### src/rtl/eco32_core_ifu_evm_mch.sv
`default_nettype none
//----------------------------------------------------------------------------
// Module      : eco32_core_ifu_evm_mch
// Description : Event-source multiplexer for the ECO32 IFU event machine.
//               Each source channel owns a one-deep slot (pending flag plus
//               captured event id / register index). A round-robin arbiter
//               picks one pending slot at a time, presents it to the thread
//               sequencer through a req/ack handshake and, with REARM=0,
//               waits for a full low->high cycle of sys_event_ena before it
//               grants again.
// Revision    : 1.0 - initial release
//----------------------------------------------------------------------------
// Ports
//   clk, rst        clock; asynchronous active-high reset
//   i_stb           per-channel strobe, held by the source until i_ack
//   i_eid, i_erx    packed per-channel event id / register index
//   i_ack           per-channel capture acknowledge (combinational)
//   o_req, o_ack    request to / acceptance from the thread sequencer
//   o_ch/o_eid/o_erx granted channel, event id and register index
//   o_pend          slot-occupied flags
//   o_busy          arbiter FSM not idle
//   sys_event_ena   global event enable (gates new captures only)
//----------------------------------------------------------------------------
module eco32_core_ifu_evm_mch #(
  parameter int CHANNELS = 4,
  parameter int EID_W    = 4,
  parameter int ERX_W    = 4,
  parameter int REARM    = 0,
  localparam int CH_W    = (CHANNELS > 2) ? $clog2(CHANNELS) : 1
) (
  input  logic                      clk,
  input  logic                      rst,
  input  logic [CHANNELS-1:0]       i_stb,
  input  logic [CHANNELS*EID_W-1:0] i_eid,
  input  logic [CHANNELS*ERX_W-1:0] i_erx,
  output logic [CHANNELS-1:0]       i_ack,
  output logic                      o_req,
  output logic [CH_W-1:0]           o_ch,
  output logic [EID_W-1:0]          o_eid,
  output logic [ERX_W-1:0]          o_erx,
  input  logic                      o_ack,
  output logic [CHANNELS-1:0]       o_pend,
  output logic                      o_busy,
  input  logic                      sys_event_ena
);

  localparam logic [2:0] S_IDLE = 3'd0;
  localparam logic [2:0] S_LOAD = 3'd1;
  localparam logic [2:0] S_REQ  = 3'd2;
  localparam logic [2:0] S_WDIS = 3'd3;
  localparam logic [2:0] S_WENA = 3'd4;
  localparam logic [2:0] S_REL  = 3'd5;

  logic [2:0]          r_state;
  logic [2:0]          w_state_nxt;
  logic [CHANNELS-1:0] r_pend;
  logic [EID_W-1:0]    r_seid [CHANNELS];
  logic [ERX_W-1:0]    r_serx [CHANNELS];
  logic                r_ena_q;
  logic [CH_W-1:0]     r_last;
  logic [CH_W-1:0]     r_g;
  logic [CH_W-1:0]     r_ch;
  logic [EID_W-1:0]    r_eid;
  logic [ERX_W-1:0]    r_erx;

  logic [CHANNELS-1:0] w_ack;
  logic [CHANNELS-1:0] w_clr;
  logic [CH_W-1:0]     w_next_g;
  int                  w_dist;
  int                  w_best;

  // A slot accepts only while empty; a set pend bit also keeps the source
  // holding its strobe. The rst term keeps every ack low during reset even
  // though the cleared pend bits would otherwise let a strobe through.
  assign w_ack  = i_stb & ~r_pend & {CHANNELS{sys_event_ena & ~rst}};
  assign i_ack  = w_ack;
  assign o_pend = r_pend;
  assign o_req  = (r_state == S_REQ);
  assign o_busy = (r_state != S_IDLE);
  assign o_ch   = r_ch;
  assign o_eid  = r_eid;
  assign o_erx  = r_erx;

  // The granted slot is released at the end of its LOAD cycle.
  assign w_clr = (r_state == S_LOAD) ?
                 ({{(CHANNELS-1){1'b0}}, 1'b1} << r_g) : '0;

  // Round-robin pick: the pending channel with the smallest upward distance
  // from last_grant+1 (modulo CHANNELS) wins.
  always_comb begin
    w_next_g = '0;
    w_best   = CHANNELS;
    w_dist   = 0;
    for (int k = 0; k < CHANNELS; k++) begin
      w_dist = k - int'(r_last) - 1;
      if (w_dist < 0) w_dist = w_dist + CHANNELS;
      if (r_pend[k] && (w_dist < w_best)) begin
        w_best   = w_dist;
        w_next_g = CH_W'(k);
      end
    end
  end

  always_comb begin
    w_state_nxt = r_state;
    case (r_state)
      S_IDLE: if (|r_pend) w_state_nxt = S_LOAD;
      S_LOAD: w_state_nxt = S_REQ;
      S_REQ:  if (o_ack) w_state_nxt = (REARM != 0) ? S_IDLE : S_WDIS;
      // The wait states look at the registered enable so the toggle is
      // observed on a clean, synchronised copy.
      S_WDIS: if (!r_ena_q) w_state_nxt = S_WENA;
      S_WENA: if (r_ena_q) w_state_nxt = S_REL;
      S_REL:  w_state_nxt = S_IDLE;
      default: w_state_nxt = S_IDLE;
    endcase
  end

  always_ff @(posedge clk or posedge rst) begin
    if (rst) begin
      r_state <= S_IDLE;
      r_pend  <= '0;
      r_ena_q <= 1'b0;
      r_last  <= CH_W'(CHANNELS - 1);
      r_g     <= '0;
      r_ch    <= '0;
      r_eid   <= '0;
      r_erx   <= '0;
      for (int k = 0; k < CHANNELS; k++) begin
        r_seid[k] <= '0;
        r_serx[k] <= '0;
      end
    end else begin
      r_state <= w_state_nxt;
      r_ena_q <= sys_event_ena;
      // No set/clear conflict: the channel being cleared has its pend bit
      // set in LOAD, so its ack is low in that cycle.
      r_pend  <= (r_pend & ~w_clr) | w_ack;
      for (int k = 0; k < CHANNELS; k++) begin
        if (w_ack[k]) begin
          r_seid[k] <= i_eid[k*EID_W +: EID_W];
          r_serx[k] <= i_erx[k*ERX_W +: ERX_W];
        end
      end
      if ((r_state == S_IDLE) && (|r_pend)) begin
        r_g <= w_next_g;
      end
      if (r_state == S_LOAD) begin
        r_ch   <= r_g;
        r_eid  <= r_seid[r_g];
        r_erx  <= r_serx[r_g];
        r_last <= r_g;
      end
    end
  end

endmodule
`default_nettype wire

### config.mk
export PLATFORM = ihp-sg13g2
export DESIGN_NAME = eco32_core_ifu_evm_mch
export DESIGN_NICKNAME = d
export VERILOG_FILES = /design/src/rtl/eco32_core_ifu_evm_mch.sv
export SDC_FILE = /design/constraint.sdc
export NUM_CORES = 1
export LEC_CHECK = 0
export BUFFER_PORTS_ARGS = -buffer_cell sg13g2_buf_1
export CELL_PAD_IN_SITES_DETAIL_PLACEMENT = 1
export CELL_PAD_IN_SITES_GLOBAL_PLACEMENT = 1
export CORE_MARGIN = 24
export CORE_UTILIZATION = 25
export DETAILED_ROUTE_END_ITERATION = 16
export PLACE_DENSITY_LB_ADDON = 0.05
export SLEW_MARGIN = 40
export SYNTH_ARGS = -nofsm -noshare
export SYNTH_HDL_FRONTEND = slang
export SYNTH_SLANG_ARGS = --single-unit
### constraint.sdc
create_clock -name clk -period 2.4 [get_ports clk]
set_input_delay 0.36 -clock clk [delete_from_list [all_inputs] [get_ports clk]]
set_output_delay 0.36 -clock clk [all_outputs]
set_load 0.02 [all_outputs]
==> results.sh, run 1 <==
export IMPL_cts_setup_buffers=0
export IMPL_die_w_um=182
export IMPL_nets=295
export IMPL_synth_ff_type="dfrbpq_1"
export IMPL_worstSetupEndpointType="primary output"
export IMPL_p_leak_nw=763
export IMPL_clkPwrFrac=0.105
export IMPL_dr_pass1_iters=4
export IMPL_grt_pass1_wl_mm=15.4
export IMPL_fmax_mhz=682
export IMPL_place_detailed_hpwl_mm=8.31
export IMPL_wl_metal3_mm=5.13
export IMPL_cts_sinks=54
export IMPL_rsz0062_at_grt="false"
export IMPL_routedWlPerCell_um=41.2
export IMPL_start_util=0.261
export IMPL_p_int_w=0.00246
export IMPL_hold_class="in -> reg"
export IMPL_rrSetupSlack_ps=1120
export IMPL_drt_iter0_markers=50
export IMPL_finalSetupViolations=0
export IMPL_synth_area_leaders="dfrbpq_1 (59%), mux2_1 (17%), mux4_1 (6.8%)"
export IMPL_cts_max_level=3
export IMPL_wl_metal4_um=133
export IMPL_synth_seq_cells=54
export IMPL_wl_metal2_mm=5.25
export IMPL_min_period_ps=1470
export IMPL_utilization=0.293
export IMPL_ys_warnings_count=1
export IMPL_fin_crit_sh=0.611
export IMPL_yosys_area_top_type="dfrbpq_1"
export IMPL_dp_slack_ps=881
export IMPL_core_sq_mm=0.0171
export IMPL_cpPeakStageDelay_ps=330
export IMPL_status="finished clean"
export IMPL_pin_count=60
export IMPL_p_per_area_mw_per_mm2=653
export IMPL_cts_buffer_depth=2
export IMPL_critPathTopFamily="simple AND/OR/NAND/NOR gates"
export IMPL_vias=1610
export IMPL_fanout_violations=0
export IMPL_cts_root_buf="buf_4"
export IMPL_ant_nets=0
export IMPL_clock_skew_ps=3.61
export IMPL_critPathBufInv=3
export IMPL_syn_to_final_growth_pct=12.3
export IMPL_p_switching_w=0.000813
export IMPL_synthTopCellsByCount="dfrbpq_1 (54), mux2_1 (41), mux4_1 (8)"
export IMPL_worstPathRequired_ps=2040
export IMPL_maxCapViolCount=0
export IMPL_grt_pass1_vias=1862
export IMPL_clkLatencyLatePin_ps=230
export IMPL_crit_fanout=6
export IMPL_cts_tree="done"
export IMPL_grt_max_degree=9
export IMPL_crit_slowest_cell="nor3_2"
export IMPL_place_gp_congestion=0.499
export IMPL_netlist_area_leader_share=0.591
export IMPL_fin_ws_ps=935
export IMPL_peakVddDrop_uv=3220
export IMPL_combPwrFrac=0.278
export IMPL_synth_nets=217
export IMPL_synth_seq_area_share=0.591
export IMPL_antennaDiodeCount=0
export IMPL_netlist_area_sq_mm=0.00447
export IMPL_crit_path_frequent_cell="buf_1"
export IMPL_syn_inst=177
export IMPL_holdBufCountCts=0
export IMPL_tap_cells=0
export IMPL_rows=34
export IMPL_synth_cell_types=27
export IMPL_die_height_um=182
export IMPL_nFillCells=1193
export IMPL_cts_made_buffers=9
export IMPL_critPathKind="in -> out"
export IMPL_crit_path_start_kind="input port"
export IMPL_power_w=0.00328
export IMPL_dieArea_sq_mm=0.0330
export IMPL_route_detailed_drc=0
export IMPL_hold_viol_final=0
export IMPL_antenna_found_initial=0
export IMPL_path_cells="buf_1, inv_2, nand2_2, nor3_2, buf_1"
export IMPL_track_usage=0.0443
export IMPL_arrival_ps=1110
export IMPL_seq_power_share=0.617
export IMPL_io_buffer_count=59
export IMPL_slew_viol_final=0
export IMPL_cts_resized=0
export IMPL_gr_total_overflow=0
export IMPL_path_clk_slew_ps=50
export IMPL_tightest_slew_ps=390
export IMPL_viasPerCell=6.31
export IMPL_p_sw_frac=0.248
export IMPL_relSlewSlack=0.844
export IMPL_synth_most_common_cell="dfrbpq_1"
export IMPL_finalWirelength_mm=10.5
export IMPL_avgSynthCellArea_sq_um=25.3
export IMPL_fin_tns_setup_ps=0
export IMPL_drive_gt1_frac=0.0863
-- state kept, by name (all words and copies together) (netlist names) --
signal and flops:
r_ena_q 1, r_seid 16, o_eid 4, r_state 3
r_g 2, o_erx 4, r_serx 16, o_pend 4
o_ch 2, r_last 2
-- cell families after synthesis --
logic type | Yosys count | synth area share
AOI/OAI and AO/OA | 15 | 0.0345
buffers and inverters | 17 | 0.0434
muxes | 49 | 0.234
DFF | 54 | 0.591
and+or+nand+nor | 42 | 0.0961
-- metal layers --
metal,global-route usage,vias up,part of all wire
Metal1,-,834,-
Metal2,0.104,764,0.50
Metal3,0.0760,12,0.49
Metal4,0,0,0.013
Metal5,0,-,0
-- worst register-to-register path: stages (launching register included) --
cell	delay, ps
dfrbpq_1	260
nor2b_2	180
and2_2	210
buf_1	250
nand3b_1	130
a21o_1	130
-- stage by stage --
step                      area (sq um)  std cells  hold WS, ps
after global placement            4880        244          300
after CTS                         5020        255          233
final                             5020        255          248
after floorplan                   4470        177          279
after detailed placement          4880        244          296
after global routing              5020        255          217
-- path summary, 6_finish.rpt --
path                              to          start  cells after the start
max                         i_ack[0]            rst                      5
max reg2reg                o_pend[2]     r_state[0]                      5
min reg2reg                  o_ch[0]        o_ch[0]                      2
min                          r_ena_q  sys_event_ena                      1
max in group asynchronous     r_g[0]            rst                      5
min in group asynchronous  r_seid[5]            rst                      3
-- layout make-up --
| type | count | area [sq um] | share of cell area |
|---|---|---|---|
| flip-flops and latches | 54 | 2650 | 0.527 |
| clock buffers | 9 | 131 | 0.0260 |
| clock inverters | 2 | 10.9 | 0.00217 |
| inverters | 8 | 47.2 | 0.00940 |
| multi-input cells | 106 | 1630 | 0.325 |
| repair buffers | 76 | 553 | 0.110 |
-- power groups by stage --
stage               combinational, W  sequential, W  clock (W)
finish                      0.000911        0.00202   0.000343
global route                 0.00100        0.00208   0.000384
CTS                         0.000938        0.00204   0.000353
detailed placement          0.000929        0.00206          0
global placement            0.000929        0.00204          0
floorplan                   0.000693        0.00203          0
-- cells in the final DEF (no fill, tap or decap), drive strengths merged, types with 2 or more instances in the layout --
cell type	count
a21o	3
a21oi	4
and2	5
buf	85
dfrbpq	54
inv	10
mux2	41
mux4	8
nand2	7
nand2b	5
nand3	5
nor2	7
nor2b	4
nor3	5
nor4	2
o21ai	6
Power figures use the tool's default switching activity.
==> inputs of run 2 (changes only) <==
- clock period: 2.4 -> 1.49 ns (I/O delays scaled with it)
==> run 2 against run 1 <==
  * Worst hold slack got worse by 130 ps
  * Via count down 0.50%
  * Global-route usage shrank 0.12 points
  * Clock power grew 55%
  * Sequential share of layout area decreased by 0.51 points
  * Critical endpoint is now i_ack[3]
  * Largest cell class unchanged
==> results.sh, run 2 (synthesis results as in run 1) <==
export IMPL_status="finished clean"
export IMPL_relSlewSlack=0.876
export IMPL_nFillCells=1202
export IMPL_fanout_violations=0
export IMPL_crit_slowest_cell="dfrbpq_1"
export IMPL_ant_nets=0
export IMPL_rows=34
export IMPL_cts_sinks=54
export IMPL_place_detailed_hpwl_mm=8.22
export IMPL_mostFrequentLayoutCells="buf_1 (76), dfrbpq_1 (54), mux2_1 (41)"
export IMPL_grt_pass1_wl_mm=15.2
export IMPL_pin_count=60
export IMPL_nets=299
export IMPL_worstSetupStartpoint="o_pend[3]"
export IMPL_seq_power_share=0.622
export IMPL_drt_iter0_markers=41
export IMPL_crit_cells=3
export IMPL_syn_to_final_growth_pct=13.3
export IMPL_drive_gt1_frac=0.0965
export IMPL_track_usage=0.0430
export IMPL_p_switching_w=0.00130
export IMPL_dieArea_sq_mm=0.0330
export IMPL_fmax_mhz=811
export IMPL_fin_tns_setup_ps=0
export IMPL_die_height_um=182
export IMPL_critPathTopFamily="buffers and inverters"
export IMPL_final_common_cell="buf_1"
export IMPL_peakVddDrop_uv=4430
export IMPL_reg_top3="r_seid: 16 flops, r_serx: 16 flops"
export IMPL_r2r_cells=4
export IMPL_cts_setup_buffers=0
export IMPL_holdBufCountCts=0
export IMPL_maxCapViolCount=0
export IMPL_fin_crit_sh=0.828
export IMPL_r2r_start="r_state[0]"
export IMPL_tightest_slew_ps=311
export IMPL_grt_max_degree=9
export IMPL_cts_buffer_depth=2
export IMPL_critPathBufInv=2
export IMPL_rrSetupSlack_ps=360
export IMPL_io_buffer_count=59
export IMPL_min_from="sys_event_ena"
export IMPL_start_util=0.261
export IMPL_die_w_um=182
export IMPL_power_w=0.00529
export IMPL_slew_viol_final=0
export IMPL_path_cells="nor3_2, buf_1, buf_1"
export IMPL_finalSetupViolations=0
export IMPL_rr_endpoint="o_eid[2]"
export IMPL_grt_pass1_vias=1918
export IMPL_hold_class="in -> reg"
export IMPL_p_sw_frac=0.246
export IMPL_place_gp_congestion=0.529
export IMPL_route_detailed_drc=0
export IMPL_utilization=0.296
export IMPL_crit_end="i_ack[3]"
export IMPL_routedWlPerCell_um=39.3
export IMPL_p_per_area_mw_per_mm2=1040
export IMPL_cts_made_buffers=9
export IMPL_p_leak_nw=758
export IMPL_clkPwrFrac=0.100
export IMPL_cts_tree="done"
export IMPL_cts_root_buf="buf_4"
export IMPL_crit_path_start_kind="flop"
export IMPL_core_sq_mm=0.0171
export IMPL_critPathKind="reg -> out"
export IMPL_cts_max_level=3
export IMPL_p_int_w=0.00399
export IMPL_dr_pass1_iters=4
export IMPL_hold_viol_final=0
export IMPL_clock_skew_ps=5.32
export IMPL_cpPeakStageDelay_ps=240
export IMPL_cts_resized=0
export IMPL_combPwrFrac=0.278
export IMPL_path_clk_slew_ps=50
export IMPL_worstSetupEndpointType="primary output"
export IMPL_viasPerCell=6.19
export IMPL_gr_total_overflow=0
export IMPL_finalWirelength_mm=10.2
export IMPL_worstPathRequired_ps=1270
export IMPL_antennaDiodeCount=0
export IMPL_arrival_ps=1010
export IMPL_crit_fanout=5
export IMPL_min_period_ps=1230
export IMPL_rsz0062_at_grt="false"
export IMPL_tap_cells=0
export IMPL_clkLatencyLatePin_ps=240
export IMPL_crit_path_frequent_cell="buf_1"
export IMPL_vias=1602
export IMPL_antenna_found_initial=0
==> run 2: changes by cell type in the layout (fill, tap and decap cells not counted), sizes merged <==
cell and change:
buf +4
==> run 2: worst reg2reg max path: stages (launching register included) <==
cell      delay, ps
dfrbpq_1        250
nor2b_2         190
and2_2          230
buf_2           170
mux2_1          180
==> run 2: final cells by class <==
type	count	area, sq um	area share
Inverter	8	47.2	0.00931
Clock inverter	2	10.9	0.00215
Sequential cell	54	2650	0.522
Clock buffer	9	131	0.0258
Multi-Input combinational cell	106	1630	0.322
Timing Repair Buffer	80	602	0.119
==> run 2: power groups by stage <==
stage	Combinational, W	Sequential (W)	Clock, W
4_1_cts	0.00151	0.00331	0.000558
2_1_floorplan	0.00112	0.00327	0
3_3_place_gp	0.00150	0.00332	0
5_1_grt	0.00162	0.00337	0.000611
6_report	0.00147	0.00329	0.000531
3_5_place_dp	0.00150	0.00334	0
==> run 2: worst min path at each step <==
stage	end	depth (start not counted)
floorplan	r_ena_q	0
global placement	r_last[0]	2
detailed placement	o_ch[1]	1
CTS	r_ena_q	1
global route	r_ena_q	1
finish	r_ena_q	1
==> run 2: stage by stage <==
stage | instance area, sq um | cells | hold WS, ps | setup WS (ps)
floorplan | 4470 | 177 | 256 | 134
global placement | 4930 | 248 | 307 | 245
detailed placement | 4930 | 248 | 310 | 207
CTS | 5070 | 259 | 109 | 221
global route | 5070 | 259 | 88.1 | 135
finish | 5070 | 259 | 122 | 256
==> run 2: per-layer routing <==
layer	GRT usage	up-vias	wire length [um]
Metal5	0	-	0
Metal4	0	0	107
Metal3	0.0731	11	4930
Metal2	0.102	751	5140
Metal1	-	840	-
==> inputs of run 3 (changes only) <==
- ABC_AREA: not set -> 1
- clock period: 1.49 -> 1.26 ns (I/O delays scaled with it)
==> run 3 against run 2 <==
  * Via count increased by 22%
  * Worst hold slack worse by 51 ps
  * Final cell count grew 36%
  * Sequential power up 15%
  * First-iteration DRC count grew 63%
  * Utilization rose by 1.2 points
  * Total power increased by 17%
  * Non-clock buffer count increased by 9
  * Critical path type unchanged
  * Largest power group unchanged
==> results.sh, run 3 <==
export IMPL_status="finished clean"
export IMPL_cts_buffer_depth=2
export IMPL_die_w_um=183
export IMPL_hold_viol_final=0
export IMPL_synth_ff_type="dfrbpq_1"
export IMPL_start_util=0.263
export IMPL_route_detailed_drc=0
export IMPL_clkLatencyLatePin_ps=240
export IMPL_yosys_area_top_type="dfrbpq_1"
export IMPL_cts_root_buf="buf_4"
export IMPL_mostFrequentLayoutCells="buf_1 (82), nand2_1 (71), dfrbpq_1 (54)"
export IMPL_synth_seq_area_share=0.583
export IMPL_fanout_violations=0
export IMPL_clock_skew_ps=5.28
export IMPL_rsz0062_at_grt="true"
export IMPL_ys_warnings_count=1
export IMPL_min_from="sys_event_ena"
export IMPL_fin_tns_setup_ps=0
export IMPL_grt_pass1_wl_mm=16.9
export IMPL_antenna_found_initial=0
export IMPL_p_per_area_mw_per_mm2=1160
export IMPL_crit_path_frequent_cell="inv_1"
export IMPL_dp_cells=337
export IMPL_dr_pass1_iters=4
export IMPL_crit_fanout=6
export IMPL_core_sq_mm=0.0173
export IMPL_synth_area_leaders="dfrbpq_1 (58%), mux2_1 (12%), nand2_1 (11%)"
export IMPL_peakVddDrop_uv=9280
export IMPL_syn_to_final_growth_pct=17.2
export IMPL_final_instance_count_excl_fill=351
export IMPL_fmax_mhz=840
export IMPL_critPathTopFamily="buffers and inverters"
export IMPL_cts_tree="done"
export IMPL_critPathBufInv=4
export IMPL_die_height_um=183
export IMPL_dieArea_sq_mm=0.0334
export IMPL_dp_slack_ps=107
export IMPL_cpPeakStageDelay_ps=220
export IMPL_drt_iter0_markers=67
export IMPL_maxCapViolCount=0
export IMPL_grt_max_degree=9
export IMPL_synth_seq_cells=54
export IMPL_synth_most_common_cell="nand2_1"
export IMPL_cts_sinks=54
export IMPL_synth_cell_types=19
export IMPL_fin_crit_sh=0.945
export IMPL_syn_inst=256
export IMPL_tightest_slew_ps=246
export IMPL_synth_nets=296
export IMPL_drive_gt1_frac=0.0570
export IMPL_vias=1954
export IMPL_track_usage=0.0470
export IMPL_worstSetupEndpointType="primary output"
export IMPL_viasPerCell=5.57
export IMPL_p_leak_nw=741
export IMPL_relSlewSlack=0.902
export IMPL_finalSetupViolations=0
export IMPL_tap_cells=0
export IMPL_nets=391
export IMPL_hold_ws_ps=70.9
export IMPL_path_cells="inv_1, nand3_1, buf_4, inv_1, buf_1"
export IMPL_grt_pass1_vias=2288
export IMPL_ant_nets=0
export IMPL_netlist_area_sq_mm=0.00454
export IMPL_routedWlPerCell_um=31.5
export IMPL_place_detailed_hpwl_mm=8.94
export IMPL_pin_count=60
export IMPL_final_common_cell="buf_1"
export IMPL_netlist_area_leader_share=0.583
export IMPL_worstSetupStartpoint="o_pend[2]"
export IMPL_gr_total_overflow=0
export IMPL_fin_ws_ps=69.6
export IMPL_cts_made_buffers=9
export IMPL_reg_top3="r_seid: 16 flops, r_serx: 16 flops"
export IMPL_crit_slowest_cell="dfrbpq_1"
export IMPL_place_gp_congestion=0.482
export IMPL_synthTopCellsByCount="nand2_1 (71), dfrbpq_1 (54), mux2_1 (30)"
export IMPL_holdBufCountCts=0
export IMPL_io_buffer_count=59
export IMPL_utilization=0.308
export IMPL_avgSynthCellArea_sq_um=17.7
export IMPL_antennaDiodeCount=0
export IMPL_path_clk_slew_ps=50
export IMPL_rows=34
export IMPL_min_period_ps=1190
export IMPL_finalWirelength_mm=11.1
export IMPL_slew_viol_final=0
export IMPL_hold_class="in -> reg"
export IMPL_arrival_ps=1000
export IMPL_critPathKind="reg -> out"
export IMPL_cts_max_level=3
export IMPL_worstPathRequired_ps=1070
export IMPL_r2r_start="r_state[0]"
export IMPL_crit_path_start_kind="flop"
## run 3: cell type report
class                   count  area (sq um)
clock inverters             2          10.9
multi-input cells         171          1670
flip-flops and latches     54          2650
inverters                  26           158
fillers                  1255         12000
clock buffers               9           131
repair buffers             89           697
## run 3: worst paths after layout
check	endpoint	slack, ps	depth (start not counted)
worst max-delay path	i_ack[2]	70	5
worst min-delay path	r_ena_q	70	1
worst max register to register	o_erx[1]	200	6
worst min register to register	o_ch[1]	290	2
max in group asynchronous	o_ch[0]	500	4
min in group asynchronous	r_serx[5]	180	2
## run 3: kinds of logic after synthesis
kind of cell,count (synthesis),synth area share
and+or+nand+nor,122,0.210
DFF,54,0.583
buffers and inverters,31,0.0480
muxes,30,0.120
AOI/OAI and AO/OA,19,0.0396
## run 3: routing by layer
layer   wire length, um  vias to the layer above  GRT usage
Metal4               28                        0          0
Metal3             5330                        9     0.0811
Metal1                -                     1064          -
Metal2             5690                      881      0.110
Metal5                0                        -          0
## run 3: through the flow
step	area (sq um)	power (W)
4_1_cts	5280	0.00630
2_1_floorplan	4540	0.00494
5_1_grt	5320	0.00662
3_3_place_gp	5140	0.00564
3_5_place_dp	5140	0.00564
6_report	5320	0.00618
## run 3: power by group
part | switching [W] | internal [W]
Sequential | 0.000360 | 0.00342
Combinational | 0.00100 | 0.000752
Clock | 0.000382 | 0.000269
## run 3: repair_timing
action / CTS / global route
setup buffers: 0 / 3
endpoints found under the setup margin: 0 / 3
gates resized for setup: 0 / 1
